===== src/rtl/spi_slave_fsm.sv =====
// SPI slave front end: shifts MOSI into 10-bit command words, shifts 8-bit read data out on MISO,
// and exports the transaction phase as mode_sel for the downstream select mux.
//
// state     | meaning
// ----------+-----------------------------------------------------------
// IDLE      | SS_n high, waiting for a frame
// CHK_CMD   | first bit of the word decides WRITE / READ_ADD / READ_DATA
// WRITE     | receiving a write word
// READ_ADD  | receiving a read-address word; marks an address as seen
// READ_DATA | receiving a read-data word, then waiting for and sending tx_data
module spi_slave_fsm #(
    parameter int RX_W = 10,
    parameter int TX_W = 8
) (
    input  logic            clk,
    input  logic            rst_n,
    input  logic            SS_n,
    input  logic            MOSI,
    input  logic [TX_W-1:0] tx_data,
    input  logic            tx_valid,
    output logic            MISO,
    output logic [RX_W-1:0] rx_data,
    output logic            rx_valid,
    output logic [1:0]      mode_sel
);

    localparam int CNT_W = $clog2(RX_W + 1);
    localparam int TXC_W = $clog2(TX_W + 1);
    localparam logic [CNT_W-1:0] C_LAST = CNT_W'(RX_W - 1);
    localparam logic [CNT_W-1:0] C_FULL = CNT_W'(RX_W);

    typedef enum logic [2:0] {
        IDLE      = 3'b000,
        CHK_CMD   = 3'b001,
        WRITE     = 3'b010,
        READ_ADD  = 3'b011,
        READ_DATA = 3'b100
    } state_t;

    state_t            r_state;
    logic [1:0]        r_mode_sel;
    logic [CNT_W-1:0]  r_cnt;
    logic [RX_W-2:0]   r_shift;
    logic [RX_W-1:0]   r_rx_data;
    logic              r_rx_valid;
    logic              r_addr_seen;
    logic              r_tx_wait;
    logic              r_tx_busy;
    logic [TX_W-1:0]   r_tx_shift;
    logic [TXC_W-1:0]  r_tx_cnt;
    logic              r_miso;
    logic [RX_W-1:0]   w_word;

    assign w_word = {r_shift, MOSI};

    function automatic logic [1:0] mode_of(input state_t s);
        case (s)
            WRITE:     mode_of = 2'b01;
            READ_ADD:  mode_of = 2'b10;
            READ_DATA: mode_of = 2'b11;
            default:   mode_of = 2'b00;
        endcase
    endfunction

    always_ff @(posedge clk) begin
        if (!rst_n) begin
            r_state     <= IDLE;
            r_mode_sel  <= 2'b00;
            r_cnt       <= '0;
            r_shift     <= '0;
            r_rx_data   <= '0;
            r_rx_valid  <= 1'b0;
            r_addr_seen <= 1'b0;
            r_tx_wait   <= 1'b0;
            r_tx_busy   <= 1'b0;
            r_tx_shift  <= '0;
            r_tx_cnt    <= '0;
            r_miso      <= 1'b0;
        end else begin
            r_rx_valid <= 1'b0;
            // Deselect aborts any frame; a partial word is dropped, addr_seen survives.
            if (r_state != IDLE && SS_n) begin
                r_state    <= IDLE;
                r_mode_sel <= mode_of(IDLE);
                r_cnt      <= '0;
                r_shift    <= '0;
                r_tx_wait  <= 1'b0;
                r_tx_busy  <= 1'b0;
                r_miso     <= 1'b0;
            end else begin
                case (r_state)
                    IDLE: begin
                        r_cnt  <= '0;
                        r_miso <= 1'b0;
                        if (!SS_n) begin
                            r_state    <= CHK_CMD;
                            r_mode_sel <= mode_of(CHK_CMD);
                        end
                    end
                    CHK_CMD: begin
                        r_shift   <= {{(RX_W-2){1'b0}}, MOSI};
                        r_cnt     <= CNT_W'(1);
                        r_tx_wait <= 1'b0;
                        r_tx_busy <= 1'b0;
                        r_miso    <= 1'b0;
                        if (!MOSI) begin
                            r_state    <= WRITE;
                            r_mode_sel <= mode_of(WRITE);
                        end else if (!r_addr_seen) begin
                            r_state    <= READ_ADD;
                            r_mode_sel <= mode_of(READ_ADD);
                        end else begin
                            r_state    <= READ_DATA;
                            r_mode_sel <= mode_of(READ_DATA);
                        end
                    end
                    WRITE, READ_ADD, READ_DATA: begin
                        if (r_cnt < C_FULL) begin
                            r_shift <= w_word[RX_W-2:0];
                            r_cnt   <= r_cnt + CNT_W'(1);
                            if (r_cnt == C_LAST) begin
                                r_rx_data  <= w_word;
                                r_rx_valid <= 1'b1;
                                if (r_state == READ_ADD)
                                    r_addr_seen <= 1'b1;
                                if (r_state == READ_DATA) begin
                                    r_addr_seen <= 1'b0;
                                    r_tx_wait   <= 1'b1;
                                end
                            end
                        end
                        // Read data leaves MSB first; tx_valid is honoured once per READ_DATA entry.
                        if (r_state == READ_DATA && r_tx_wait && tx_valid) begin
                            r_tx_wait  <= 1'b0;
                            r_tx_busy  <= 1'b1;
                            r_miso     <= tx_data[TX_W-1];
                            r_tx_shift <= tx_data << 1;
                            r_tx_cnt   <= TXC_W'(TX_W - 1);
                        end else if (r_state == READ_DATA && r_tx_busy) begin
                            if (r_tx_cnt != '0) begin
                                r_miso     <= r_tx_shift[TX_W-1];
                                r_tx_shift <= r_tx_shift << 1;
                                r_tx_cnt   <= r_tx_cnt - TXC_W'(1);
                            end else begin
                                r_miso    <= 1'b0;
                                r_tx_busy <= 1'b0;
                            end
                        end else begin
                            r_miso <= 1'b0;
                        end
                    end
                    default: begin
                        r_state    <= IDLE;
                        r_mode_sel <= mode_of(IDLE);
                        r_cnt      <= '0;
                        r_miso     <= 1'b0;
                    end
                endcase
            end
        end
    end

    assign MISO     = r_miso;
    assign rx_data  = r_rx_data;
    assign rx_valid = r_rx_valid;
    assign mode_sel = r_mode_sel;

endmodule


===== config.mk =====
export PLATFORM = asap7
export DESIGN_NAME = spi_slave_fsm
export DESIGN_NICKNAME = d
export VERILOG_FILES = /design/src/rtl/spi_slave_fsm.sv
export SDC_FILE = /design/constraint.sdc
export NUM_CORES = 1
export LEC_CHECK = 0
export ABC_CLOCK_PERIOD_IN_PS = 230
export BUFFER_PORTS_ARGS = -buffer_cell BUFx4_ASAP7_75t_R
export CAP_MARGIN = 20
export CORE_AREA = 1.2 1.2 11.9 12.1
export CORNER = BC
export DETAILED_ROUTE_END_ITERATION = 8
export DIE_AREA = 0 0 13.1 13.3
export GPL_ROUTABILITY_DRIVEN = 0
export PLACE_DENSITY = 0.46
export SYNTH_ARGS = -nofsm -noshare
export SYNTH_HDL_FRONTEND = slang
export SYNTH_SLANG_ARGS = --single-unit

===== constraint.sdc =====
# times in ps, capacitances in fF
create_clock -name clk -period 230 [get_ports clk]
set_clock_uncertainty 15 [all_clocks]
set_input_delay 34.5 -clock clk [delete_from_list [all_inputs] [get_ports clk]]
set_output_delay 34.5 -clock clk [all_outputs]
set_load 2 [all_outputs]

===== asap7_excerpts/config.mk =====
# From asap7/config.mk (excerpt)
# A value set with ?= is a default, which the design's own settings replace.
export DONT_USE_CELLS          = *x1p*_ASAP7* *xp*_ASAP7*
export DONT_USE_CELLS          += SDF* ICG*
export MIN_ROUTING_LAYER       ?= M2
export MIN_CLK_ROUTING_LAYER   ?= M4
export MAX_ROUTING_LAYER       ?= M7

===== asap7_excerpts/tech.lef =====
# From asap7/lef/asap7_tech_1x_201209.lef (excerpt)
LAYER M2
  TYPE ROUTING ;
  DIRECTION HORIZONTAL ;
  WIDTH 0.018 ;
  PITCH 0.045 0.036 ;
END M2
LAYER M3
  TYPE ROUTING ;
  DIRECTION VERTICAL ;
  PITCH 0.036 ;
  WIDTH 0.018 ;
END M3
LAYER M4
  TYPE ROUTING ;
  DIRECTION HORIZONTAL ;
  PITCH 0.048 ;
  WIDTH 0.024 ;
END M4
LAYER M5
  TYPE ROUTING ;
  DIRECTION VERTICAL ;
  PITCH 0.048 ;
  WIDTH 0.024 ;
END M5
LAYER M6
  TYPE ROUTING ;
  DIRECTION HORIZONTAL ;
  PITCH 0.064 ;
  WIDTH 0.032 ;
END M6
LAYER M7
  TYPE ROUTING ;
  DIRECTION VERTICAL ;
  PITCH 0.064 ;
  WIDTH 0.032 ;
  TYPE ROUTING ;
  DIRECTION VERTICAL ;
END M7
# From asap7/lef/asap7sc7p5t_28_R_1x_220121a.lef (excerpt)
SITE asap7sc7p5t
  CLASS CORE ;
  SIZE 0.054 BY 0.270 ;
END asap7sc7p5t

===== asap7_excerpts/setRC.tcl =====
# From asap7/setRC.tcl (excerpt)
# kohm/um and fF/um, for estimates until the routed wires are extracted.
set_layer_rc -layer M2 -resistance 4.62311E-02 -capacitance 1.84542E-01
set_layer_rc -layer M3 -resistance 3.63251E-02 -capacitance 1.53955E-01
set_layer_rc -layer M4 -resistance 2.03083E-02 -capacitance 1.89434E-01
set_layer_rc -layer M5 -resistance 1.93005E-02 -capacitance 1.71593E-01
set_layer_rc -layer M6 -resistance 1.18619E-02 -capacitance 1.76146E-01
set_layer_rc -layer M7 -resistance 1.25311E-02 -capacitance 1.47030E-01
set_wire_rc -signal -resistance 3.23151E-02 -capacitance 1.73323E-01
set_wire_rc -clock -resistance 5.13971E-02 -capacitance 1.44549E-01

===== asap7_excerpts/cells.lib =====
/* An excerpt, not the whole library; the values are those that the flow read. Cells: for some kinds
   of gate, the type with the most instances after synthesis of run 1. It also covers part of the
   worst setup path after synthesis of run 1. Some of that path's arcs have their delay table, with
   only the index points near the path's slews and loads. Further tables are examples, with their
   first few index points only. All files have the units and conditions of the first. Other cells,
   attributes and tables are omitted. */
/* asap7/lib/NLDM/asap7sc7p5t_INVBUF_RVT_FF_nldm_220122.lib.gz */
library (asap7sc7p5t_INVBUF_RVT_FF_nldm_211120) {
  delay_model : table_lookup;
  capacitive_load_unit (1,ff);
  leakage_power_unit : "1pW";
  time_unit : "1ps";
  voltage_unit : "1V";
  input_threshold_pct_fall : 50;
  input_threshold_pct_rise : 50;
  nom_temperature : 0;
  nom_voltage : 0.77;
  output_threshold_pct_fall : 50;
  output_threshold_pct_rise : 50;
  slew_lower_threshold_pct_fall : 10;
  slew_lower_threshold_pct_rise : 10;
  slew_upper_threshold_pct_fall : 90;
  slew_upper_threshold_pct_rise : 90;
  operating_conditions (PVT_0P77V_0C) {
    process : 1;
    temperature : 0;
    voltage : 0.77;
  }
  lu_table_template (delay_template_7x7_x1) {
    variable_1 : input_net_transition;
    variable_2 : total_output_net_capacitance;
  }
  cell (BUFx3_ASAP7_75t_R) {
    area : 0.08748;
    pin (Y) {
      direction : output;
      function : "A";
      timing () {
        related_pin : "A";
        timing_sense : positive_unate;
        timing_type : combinational;
        cell_fall (delay_template_7x7_x1) {
          index_1 ("5, 10, 20");
          index_2 ("5.76, 11.52");
          values ( \
            "16.5021, 21.2998", \
            "18.1104, 22.91", \
            "21.196, 26.0084" \
          );
        }
      }
    }
    pin (A) {
      direction : input;
      capacitance : 0.693513;
    }
  }
  cell (INVx1_ASAP7_75t_R) {
    area : 0.04374;
    leakage_power () {
      value : 32.6162;
    }
    pin (Y) {
      direction : output;
      function : "!A";
      timing () {
        related_pin : "A";
        timing_sense : negative_unate;
        timing_type : combinational;
        cell_rise (delay_template_7x7_x1) {
          index_1 ("10, 20, 40");
          index_2 ("1.44, 2.88");
          values ( \
            "8.77241, 12.5882", \
            "11.5546, 16.0743", \
            "15.3862, 21.4407" \
          );
        }
      }
    }
    pin (A) {
      direction : input;
      capacitance : 0.683716;
    }
  }
}
/* asap7/lib/NLDM/asap7sc7p5t_OA_RVT_FF_nldm_211120.lib.gz */
library (asap7sc7p5t_OA_RVT_FF_nldm_211120) {
  lu_table_template (delay_template_7x7_x1) {
    variable_1 : input_net_transition;
    variable_2 : total_output_net_capacitance;
  }
  cell (OA211x2_ASAP7_75t_R) {
    area : 0.11664;
    leakage_power () {
      value : 109.87;
    }
    pin (Y) {
      direction : output;
      function : "(A1 * B * C) + (A2 * B * C)";
    }
    pin (A1) {
      direction : input;
      capacitance : 0.541166;
    }
    pin (A2) {
      direction : input;
      capacitance : 0.570419;
    }
    pin (B) {
      direction : input;
      capacitance : 0.437017;
    }
    pin (C) {
      direction : input;
      capacitance : 0.447261;
    }
  }
  cell (OA21x2_ASAP7_75t_R) {
    area : 0.10206;
    pin (Y) {
      direction : output;
      function : "(A1 * B) + (A2 * B)";
      timing () {
        related_pin : "A2";
        timing_sense : positive_unate;
        timing_type : combinational;
        cell_rise (delay_template_7x7_x1) {
          index_1 ("10, 20");
          index_2 ("1.44, 2.88");
          values ( \
            "16.5926, 19.1316", \
            "19.3188, 21.8512" \
          );
        }
      }
    }
    pin (A1) {
      direction : input;
      capacitance : 0.618357;
    }
    pin (A2) {
      direction : input;
      capacitance : 0.64849;
    }
    pin (B) {
      direction : input;
      capacitance : 0.636321;
    }
  }
}
/* asap7/lib/NLDM/asap7sc7p5t_SIMPLE_RVT_FF_nldm_211120.lib.gz */
library (asap7sc7p5t_SIMPLE_RVT_FF_nldm_250407) {
  lu_table_template (delay_template_7x7) {
    variable_1 : input_net_transition;
    variable_2 : total_output_net_capacitance;
  }
  cell (AND4x1_ASAP7_75t_R) {
    area : 0.10206;
    pin (Y) {
      direction : output;
      function : "(A * B * C * D)";
      timing () {
        related_pin : "D";
        timing_sense : positive_unate;
        timing_type : combinational;
        cell_rise (delay_template_7x7) {
          index_1 ("20, 40");
          index_2 ("0.72, 1.44");
          values ( \
            "23.1777, 26.0617", \
            "24.6138, 27.5692" \
          );
        }
      }
    }
    pin (A) {
      direction : input;
      capacitance : 0.65759;
    }
    pin (B) {
      direction : input;
      capacitance : 0.613859;
    }
    pin (C) {
      direction : input;
      capacitance : 0.612111;
    }
    pin (D) {
      direction : input;
      capacitance : 0.630056;
    }
  }
  cell (NAND2x1_ASAP7_75t_R) {
    area : 0.08748;
    cell_leakage_power : 73.0228;
    leakage_power () {
      value : 73.0228;
    }
    pin (Y) {
      direction : output;
      function : "(!A) + (!B)";
    }
    pin (A) {
      direction : input;
      capacitance : 1.07898;
    }
    pin (B) {
      direction : input;
      capacitance : 1.08055;
    }
  }
}
/* asap7/lib/NLDM/asap7sc7p5t_SEQ_RVT_FF_nldm_220123.lib */
library (asap7sc7p5t_SEQ_RVT_FF_nldm_220123) {
  lu_table_template (delay_template_7x7) {
    variable_1 : input_net_transition;
    variable_2 : total_output_net_capacitance;
  }
  power_lut_template (passive_power_template_7x1) {
    variable_1 : input_transition_time;
  }
  cell (DFFHQNx1_ASAP7_75t_R) {
    area : 0.2916;
    leakage_power () {
      value : 150.698;
    }
    pin (QN) {
      direction : output;
      function : "IQN";
      timing () {
        related_pin : "CLK";
        timing_sense : non_unate;
        timing_type : rising_edge;
        cell_fall (delay_template_7x7) {
          index_1 ("5, 10, 20");
          index_2 ("1.44, 2.88");
          values ( \
            "35.789, 41.5655", \
            "37.3171, 43.095", \
            "40.0331, 45.8049" \
          );
        }
      }
    }
    pin (CLK) {
      direction : input;
      capacitance : 0.52201;
      internal_power () {
        when : "(!D * !QN)";
        fall_power (passive_power_template_7x1) {
          index_1 ("5, 10, 20");
          values ( \
            "0.729938, 0.724046, 0.718802" \
          );
        }
      }
    }
    pin (D) {
      direction : input;
      capacitance : 0.62135;
    }
    ff (IQN,IQNN) {
      clocked_on : "CLK";
      next_state : "!D";
    }
  }
}

; Use of the excerpt's cells after synthesis of run 1
[synth_cell_usage]
columns = cell, n, total_area_um2
row1 = DFFHQNx1, 44, 12.830
row2 = INVx1, 38, 1.662
row3 = OA211x2, 23, 2.683
row4 = NAND2x1, 23, 2.012
row5 = OA21x2, 9, 0.919
row6 = AND4x1, 3, 0.306
row7 = BUFx3, 2, 0.175
row8 = other types (21), 104, 10.658
row9 = total, 246, 31.245

; Cell delays on the worst setup path before layout of run 1
; OpenSTA, ideal clock, no wires.
[synth_launch]
path_kind = flip-flop to flip-flop
launch_clock_arrival_ps = 0.0
[synth_arcs]
columns = cell, pins, edges, in_slew_ps, fanout, output_load_fF, arc_delay_ps
row1 = DFFHQNx1, CLK to QN, rise to fall, 0.0, 3, 1.92, 36.2
row2 = BUFx3, A to Y, fall to fall, 19.8, 10, 6.96, 22.1
row3 = INVx1, A to Y, fall to rise, 14.9, 4, 2.38, 12.8
row4 = AND5x1, B to Y, rise to rise, 17.6, 9, 7.88, 48.8
row5 = BUFx2, A to Y, rise to rise, 53.0, 10, 6.79, 30.3
row6 = AND4x1, D to Y, rise to rise, 23.9, 1, 0.65, 23.2
row7 = OA21x2, A2 to Y, rise to rise, 10.3, 1, 0.62, 15.2
[synth_capture]
arrival_time_ps = 188.8
t_required_ps = 200.0
slack_ps = 11.2

==> flow_summary.yaml, run 1 <==
outcome:
  status: "complete, no violations"
timing:
  maxSlewHeadroom: 0.7113
  max_slew.worst_pin.slew_ps: 92.38
  fin_crit_sh: 0.9117
  rsz0062_at_grt: "no"
  layout_min_cycle_time_ps: 209.7
  clock.fmax_mhz: 4769
  hold_slack_ps: 4.675
  drv_slew: 0
  hold_viol: 0
  setup_viol: 0
  setup_tns_ps: 0
route:
  drc_errors: 0
  drt-initial-drc-count: 93
  drt-total-wl_um: 593
  via_per_inst: 6.011
  wl_per_cell_um: 1.656
  drtAntennaViolNets: 0
  vias: 2152
  drt_pass1_iterations: 3
critical_path:
  worst_setup_path_start_kind: "register"
  path_buf_inv: 1
  critPathSlowestCell: "DFFHQNx1"
  crit_chain: "NAND2x2, OR4x1, AO221x1, BUFx6f, NAND2x1, OA211x2"
  crit_type: "reg -> reg"
  max_stage_delay_ps: 53
  crit_path_end_kind: "register"
  crit_path_max_fanout: 13
  arrival_ps: 231
  crit_family: "compound AO/OA/AOI/OAI gates"
  required_ps: 251
synthesis:
  ys_types: 28
  avgSynthCellArea_um2: 0.1270
  yosysMostFrequentCell: "DFFHQNx1"
  yosys_most_used_dff: "DFFHQNx1"
  yosysSeqAreaShare: 0.4106
  synth_area_leaders: "DFFHQNx1 41%, OA211x2 8.6%, NAND2x1 6.4%"
  async_flop_share: 0
  syn-num-nets: 259
  synth_common_cells: "44 x DFFHQNx1, 38 x INVx1, 23 x NAND2x1, 23 x OA211x2, 13 x OR3x1"
  syn_area_um2: 31.25
  ys_warn_count: 1
  ys_ff_latch: 44
  synth_top_area_frac: 0.4106
  yosys.area.top_type: "DFFHQNx1"
  syn-instance-count: 246
grt:
  busiest_layer: "M2"
  grt_use_total: 0.04182
  m3_usage: 0.07707
  grt_pass1_vias: 2040
  grt_pass1_wl_um: 935
  grt_max_degree: 26
  grt_util_m4: 0.01511
  m2_usage: 0.1005
  grt_overflow: 0
clock_tree:
  cts_buffers: 5
  cts_resized: 0
  cts_root_buf: "BUFx4"
  cts_hold_buf: 1
  path_clk_slew_ps: 20
  cts_sinks: 44
  cts_tree: "done"
  cts_setup_buffers: 0
  clockBufferDepth: 2
  clkLatencyLatePin_ps: 43
  h-tree-depth: 2
power_and_ir_drop:
  clkPwrFrac: 0.298
  p_leak_nw: 23.97
  p_total_mw: 0.5257
  combPwrFrac: 0.137
  p_int_mw: 0.3820
  power_density_nw_per_um2: 14210
  switchingPower_mw: 0.1437
  vdd_drop_max_mv: 2.954
  switching_share: 0.2734
  pwr-share-seq: 0.565
die:
  start_util: 0.2789
  die_y_um: 13.30
  num_rows: 39
  die_w_um: 13.10
  core_area_um2: 112.0
  io_pins: 27
  die_area_um2: 174.2
finish:
  areaGrowthSynthToFinish_pct: 18.39
  drive_above_1_share: 0.3321
  fillers: 572
  fin_nets: 293
  num_antenna_cells: 0
place:
  dp.final_hpwl_um: 416.1
  portBuffers: 26
run:
  cap_violations: 0
worst_hold_path:
  hold_class: "in -> reg"
## layout make-up
| class | instances | area, um^2 | area share |
|---|---|---|---|
| clock buffer | 5 | 0.5103 | 0.01380 |
| clock inverter | 2 | 0.1458 | 0.003942 |
| tap | 78 | 2.274 | 0.06149 |
| sequential | 44 | 12.83 | 0.3469 |
| multi-input combinational | 148 | 15.32 | 0.4143 |
| timing repair buffer | 43 | 4.243 | 0.1147 |
| inverter | 38 | 1.662 | 0.04493 |
## power by group through the flow
stage	Clock (mW)	Sequential (mW)	Combinational, mW
floorplan	0	0.307	0.0578
global placement	0	0.309	0.0722
detailed placement	0	0.309	0.0719
CTS	0.161	0.297	0.0725
global route	0.168	0.297	0.0756
finish	0.157	0.297	0.0720
## logic make-up after synthesis
| group | count (synthesis) | share of synthesized area |
|---|---|---|
| compound gates | 68 | 0.2515 |
| flops | 44 | 0.4106 |
| xor+xnor | 2 | 0.01027 |
| buf+inv | 54 | 0.09893 |
| simple gates | 78 | 0.2287 |
## through the flow
stage / cell area [um^2] / setup slack (ps) / utilization / instances
after global placement: 36.26 / 19.59 / 0.3237 / 350
after floorplan: 31.24 / 11.19 / - / 246
after CTS: 36.99 / 21.48 / 0.3302 / 358
after detailed placement: 36.26 / 18.14 / 0.3237 / 350
after global routing: 36.99 / 14.50 / 0.3302 / 358
final: 36.99 / 20.30 / 0.3302 / 358
## worst reg2reg max path: cells and delay by family (launching register included)
family,cells,stage delay (ps)
AO/OA/AOI/OAI,2,57
AND/OR/NAND/NOR,3,54
flip-flops,1,53
buffers and inverters,1,25
## per-layer routing
layer,part of all wire,routed length [um],vias to the layer above
M7,0,0,-
M6,0,0,0
M1,-,-,909
M3,0.45,268,79
M4,0.067,40,20
M2,0.45,265,1144
M5,0.029,17,0
## placed cells by master, fill, tap and decap left out
master,n
OAI21x1,4
AO21x1,10
OA211x2,23
AOI211x1,1
BUFx2,1
OAI22x1,1
OR2x2,1
AND4x1,3
NOR2x1,11
AO221x1,9
NAND3x1,1
OR5x1,1
NAND2x1,23
OR3x1,13
XOR2x2,1
BUFx6f,2
AND5x1,1
NAND2x2,1
AND3x1,10
INVx3,2
BUFx4,31
OR4x1,6
XNOR2x2,1
DFFHQNx1,44
AND2x2,7
INVx1,38
BUFx3,14
AOI21x1,11
OA21x2,9
## path summary, 6_finish.rpt
kind,start,end,slack (ps),cells after the start
setup / recovery,r_state[1],r_tx_shift[3],20,6
hold / removal,tx_data[7],MISO,5,3
setup reg to reg,r_state[1],r_tx_shift[3],20,6
hold reg to reg,r_tx_wait,r_tx_wait,29,1
## flip-flops by register name (all words and copies together) (netlist names)
name / count
mode_sel: 2
r_tx_busy: 1
r_tx_shift: 7
r_tx_cnt: 4
r_addr_seen: 1
r_tx_wait: 1
MISO: 1
r_state: 3
r_shift: 9
rx_data: 10
rx_valid: 1
r_cnt: 4
No activity file was read; power rests on OpenSTA's default activity.
==> inputs of run 2 (changes only) <==
Settings changed: ABC_AREA set to 1, ABC_CLOCK_PERIOD_IN_PS 230 to 190, CORE_AREA 1.2 1.2 11.9 12.1 to 1.2 1.2 12.9 13.1, DIE_AREA 0 0 13.1 13.3 to 0 0 14.1 14.3.
Clock period 230 ps to 190 ps, I/O delays scaled along.
==> run 2 against run 1 <==
Compared with the run above:
- first-iteration DRC count fell by 82%
- utilization rose by 1.9 points
- sequential power rose by 21%
- critical endpoint is now r_tx_cnt[0]
- global-route usage rose by 0.19 points
==> flow_summary.yaml, run 2 <==
finish:
  most-common-layout-cells: "53 x INVx1, 45 x NAND2x1, 43 x DFFHQNx1"
  seq_area_um2: 12.85
  drive_above_1_share: 0.3244
  fillers: 687
  areaGrowthSynthToFinish_pct: 26.49
  multi_input_area_um2: 20.57
  num_antenna_cells: 0
  largest_register_ffs: 10
  fin_nets: 385
  final_core_util: 0.3497
  final_common_cell: "INVx1"
grt:
  grt_pass1_wl_um: 1140
  grt_pass1_vias: 2434
  busiest_layer: "M2"
  grt_max_degree: 15
  m3_usage: 0.07999
  m2_usage: 0.1072
  grt_util_m4: 0.009541
  grt_overflow: 0
  grt_use_total: 0.04376
clock_tree:
  path_clk_slew_ps: 20
  clkLatencyLatePin_ps: 43
  cts_root_buf: "BUFx4"
  clockBufferDepth: 2
  cts_buffers: 5
  h-tree-depth: 2
  cts_sinks: 44
  cts_tree: "done"
synthesis:
  syn_area_um2: 37.27
  synth_area_leaders: "DFFHQNx1 34%, AOI21x1 13%, NAND2x1 11%"
  synth_xor_area_frac: 0.008607
  syn-num-nets: 312
  synth_top_area_frac: 0.3443
  yosys.area_share.adder: 0
  yosysSeqAreaShare: 0.3443
  yosys.area.top_type: "DFFHQNx1"
  syn-instance-count: 299
  yosys_most_used_dff: "DFFHQNx1"
  post_synth_and_or_nand_nor_area_fraction: 0.2868
  synth_comb_area_leader: "simple AND/OR/NAND/NOR gates"
  yosysMostFrequentCell: "INVx1"
  async_flop_share: 0
  synth_compound_area_frac: 0.2535
  ys_warn_count: 1
  ys_types: 26
  avgSynthCellArea_um2: 0.1246
  synth_common_cells: "53 x INVx1, 45 x NAND2x1, 44 x DFFHQNx1"
  ys_ff_latch: 44
timing:
  clock.fmax_mhz: 5399
  setup_viol: 0
  maxSlewHeadroom: 0.8165
  layout_min_cycle_time_ps: 185.2
  fin_crit_sh: 0.9748
  finalWorstSetupSlack_ps: 4.781
  hold_viol: 0
  max_slew.worst_pin.slew_ps: 58.74
  rsz0062_at_grt: "yes"
  drv_slew: 0
  setup_tns_ps: 0
worst_hold_path:
  whs_path_depth: 4
  hold_class: "in -> reg"
route:
  drc_errors: 0
  wl_m3_um: 311
  drt-total-wl_um: 677
  drtAntennaViolNets: 0
  via_per_inst: 5.359
  wl_per_cell_um: 1.475
  wl_m4_um: 22
  drt_pass1_iterations: 2
  drt-m2-wl_um: 317
  vias: 2460
  drt-initial-drc-count: 17
place:
  dp.final_hpwl_um: 533.2
  preCtsSetupSlack_ps: -6.567
  portBuffers: 26
critical_path:
  arrival_ps: 203
  critPathSlowestCell: "DFFHQNx1"
  crit_path_end_kind: "register"
  crit_type: "reg -> reg"
  crit_family: "simple AND/OR/NAND/NOR gates"
  crit_chain: "NAND2x1, NOR2x2, NAND2x2, OAI21x1, NAND2x2, NAND2x1, AOI21x1"
  crit_path_max_fanout: 5
  required_ps: 208
  max_stage_delay_ps: 45
  path_buf_inv: 0
  worst_setup_path_start_kind: "register"
  r2r_cells: 7
  path_depth: 7
die:
  start_util: 0.2765
  core_area_um2: 134.8
  num_rows: 43
  die_y_um: 14.30
  die_w_um: 14.10
  die_area_um2: 201.6
  io_pins: 27
power_and_ir_drop:
  power_density_nw_per_um2: 15320
  p_leak_nw: 32.23
  vdd_drop_max_mv: 4.754
  p_total_mw: 0.7222
outcome:
  status: "complete, no violations"
run:
  cap_violations: 0
## run 2: changes by cell type after synthesis, sizes merged, moves of 17 or more
| cell | change |
|---|---|
| NAND2 | +27 |
| NAND3 | +17 |
| OAI21 | +23 |
| AOI21 | +29 |
| OA211 | -22 |
| INV | +19 |
## run 2: final timing paths
| path | slack [ps] | start | endpoint |
|---|---|---|---|
| min reg2reg | 20 | r_shift[4] | rx_data[5] |
| min | 3 | tx_data[7] | MISO |
| max | 5 | r_state[1] | r_tx_cnt[0] |
| max reg2reg | 5 | r_state[1] | r_tx_cnt[0] |
## run 2: metrics by stage
stage                     instances  hold slack (ps)  area [um^2]
final                           459            2.927        47.14
after global placement          442            21.22        45.50
after CTS                       457           0.9420        46.90
after floorplan                 299            17.46        37.51
after global routing            459            1.852        47.14
after detailed placement        442            21.22        45.50
## run 2: cells by family after synthesis
family | Yosys count
AO/OA/AOI/OAI | 83
AND/OR/NAND/NOR | 101
XOR/XNOR | 2
flip-flops | 44
buffers and inverters | 69
## run 2: routing by layer
metal  vias to the layer above  part of all wire
M2                        1288              0.47
M1                        1090                 -
M5                           0             0.037
M6                           0                 0
M4                          22             0.032
M7                           -                 0
M3                          60              0.46
## run 2: what timing repair did
item / CTS / global route
hold buffers: 6 / 0
setup buffers: 1 / 1
pin swaps: 0 / 4
endpoints found under the hold margin: 9 / 0
endpoints found under the setup margin: 16 / 30
cloned: 0 / 1
resized for setup: 2 / 3
## run 2: power by group
part,switching (mW),internal [mW]
clock,0.126,0.0833
sequential,0.00327,0.355
combinational,0.0877,0.0668
total,0.217,0.505
## run 2: cell type report
class / count / area share
timing repair buffer: 78 / 0.1646
sequential: 44 / 0.2725
clock inverter: 2 / 0.003712
inverter: 57 / 0.05629
multi-input combinational: 186 / 0.4364
tap: 86 / 0.05320
clock buffer: 6 / 0.01330
## run 2: worst register-to-register path, stage delays in order, from the launching register on
cell      delay [ps]
DFFHQNx1          45
NAND2x1           24
NOR2x2            20
NAND2x2           14
OAI21x1           17
NAND2x2           21
NAND2x1           10
AOI21x1           10
==> inputs of run 3 (changes only) <==
Settings changed: ABC_CLOCK_PERIOD_IN_PS 190 to 224, PLACE_DENSITY 0.46 to 0.44.
Clock period 190 ps to 224 ps, I/O delays scaled along.
==> run 3 against run 2 <==
Compared with the run above:
- maximum frequency is 13% lower
- utilization is 2.4 points lower
- critical path depth stayed put
- worst setup slack better by 6.8 ps
- clock power is 17% higher
- hold slack worse by 1.6 ps
- total power is 9.9% lower
- global-route usage is 0.24 points lower
- sequential cell count stayed put
==> flow_summary.yaml, run 3 (synthesized netlist as in run 2, its figures left out) <==
outcome:
  status: "complete, no violations"
critical_path:
  reg2reg_from: "r_state[2]"
  required_ps: 241
  crit_path_max_fanout: 10
  rrSetupSlack_ps: 12
  arrival_ps: 229
  startpoint: "r_state[2]"
  crit_path_end_kind: "register"
  worst_setup_path_start_kind: "register"
  crit_type: "reg -> reg"
timing:
  setup_viol: 0
  drv_slew: 0
  clock.fmax_mhz: 4707
  maxSlewHeadroom: 0.7771
  layout_min_cycle_time_ps: 212.5
  fin_crit_sh: 0.9485
  rsz0062_at_grt: "no"
  setup_tns_ps: 0
  hold_viol: 0
  max_slew.worst_pin.slew_ps: 71.33
power_and_ir_drop:
  vdd_drop_max_mv: 3.704
  p_leak_nw: 27.87
  p_total_mw: 0.6506
  power_density_nw_per_um2: 14830
finish:
  num_antenna_cells: 0
  fin_cells: 423
  final_cell_area_um2: 43.87
  largest_register_ffs: 10
  drive_above_1_share: 0.2522
  areaGrowthSynthToFinish_pct: 17.72
  final_common_cell: "INVx1"
  fin_nets: 350
  most-common-layout-cells: "53 x INVx1, 45 x NAND2x1, 43 x DFFHQNx1"
  fillers: 674
die:
  io_pins: 27
  start_util: 0.2765
  die_w_um: 14.10
  core_area_um2: 134.8
  die_area_um2: 201.6
  num_rows: 43
  die_y_um: 14.30
clock_tree:
  cts_buffers: 5
  cts_root_buf: "BUFx4"
  clkLatencyLatePin_ps: 44
  cts_sinks: 44
  h-tree-depth: 2
  path_clk_slew_ps: 19
  cts_tree: "done"
  clockBufferDepth: 2
grt:
  grt_overflow: 0
  grt_pass1_wl_um: 1067
  grt_use_total: 0.04134
  grt_max_degree: 22
  grt_pass1_vias: 2271
route:
  drtAntennaViolNets: 0
  vias: 2328
  wl_per_cell_um: 1.511
  wl_m4_um: 33
  drc_errors: 0
  drt_pass1_iterations: 2
  drt-initial-drc-count: 14
  via_per_inst: 5.504
  drt-m2-wl_um: 301
  wl_m3_um: 287
  drt-total-wl_um: 639
place:
  dp.final_hpwl_um: 499.6
  dp.cells: 413
  placed_cell_area_um2: 42.40
  portBuffers: 26
run:
  cap_violations: 0
worst_hold_path:
  hold_class: "in -> reg"
  min_from: "SS_n"
-- run 3: changes by cell type in the layout (fill, tap and decap cells not counted), moves of 2 or more --
cell / previous run / this run
BUFx2: 6 / 3
BUFx3: 35 / 12
BUFx6f: 11 / 2
INVx5: 2 / 0
-- run 3: stage by stage --
step	util	hold slack [ps]	setup WS [ps]
finish	0.3255	1.359	11.53
global route	0.3255	0.6551	3.927
CTS	0.3249	0.4495	4.654
detailed placement	0.3145	20.88	6.759
global placement	0.3145	20.80	8.621
floorplan	-	20.12	20.72
-- run 3: path summary, 6_finish.rpt --
kind / end / cells past startpoint
hold reg to reg: rx_data[9] / 1
hold / removal: r_state[0] / 3
setup reg to reg: r_tx_cnt[1] / 7
setup / recovery: r_tx_cnt[1] / 7
-- run 3: power breakdown --
group | total, mW | leakage, nW | switching [mW] | internal, mW
registers | 0.305 | 7.30 | 0.00405 | 0.301
logic | 0.101 | 19.5 | 0.0665 | 0.0345
clock network | 0.244 | 1.07 | 0.101 | 0.143
-- run 3: area by class of cell --
cell class	count	area, um^2	share of cell area
Multi-Input combinational cell	186	20.51	0.4676
Sequential cell	44	12.85	0.2928
Timing Repair Buffer	43	4.214	0.09605
Inverter	57	2.610	0.05949
Tap cell	86	2.508	0.05716
Clock buffer	7	1.181	0.02692
-- run 3: routing by layer --
layer  track usage  up-vias  part of all wire
M7               0        -                 0
M6               0        0                 0
M5         0.01370        0             0.027
M4         0.01451       18             0.052
M3         0.07465       53              0.45
M2         0.09959     1238              0.47
M1               -     1019                 -
-- run 3: worst max-delay path, cell delays in order (launching register included) --
cell,delay [ps]
DFFHQNx2,59
NAND2x2,22
OAI21x1,23
NAND2x2,21
INVx4,16
NAND2x2,22
NAND2x1,10
AOI21x1,9
-- run 3: repair_timing --
item                                    CTS  global route
endpoints found under the setup margin    0             2
hold endpoints to repair                  4             0
hold buffers                              3             0
setup buffers                             0             0
gates resized for setup                   0             2
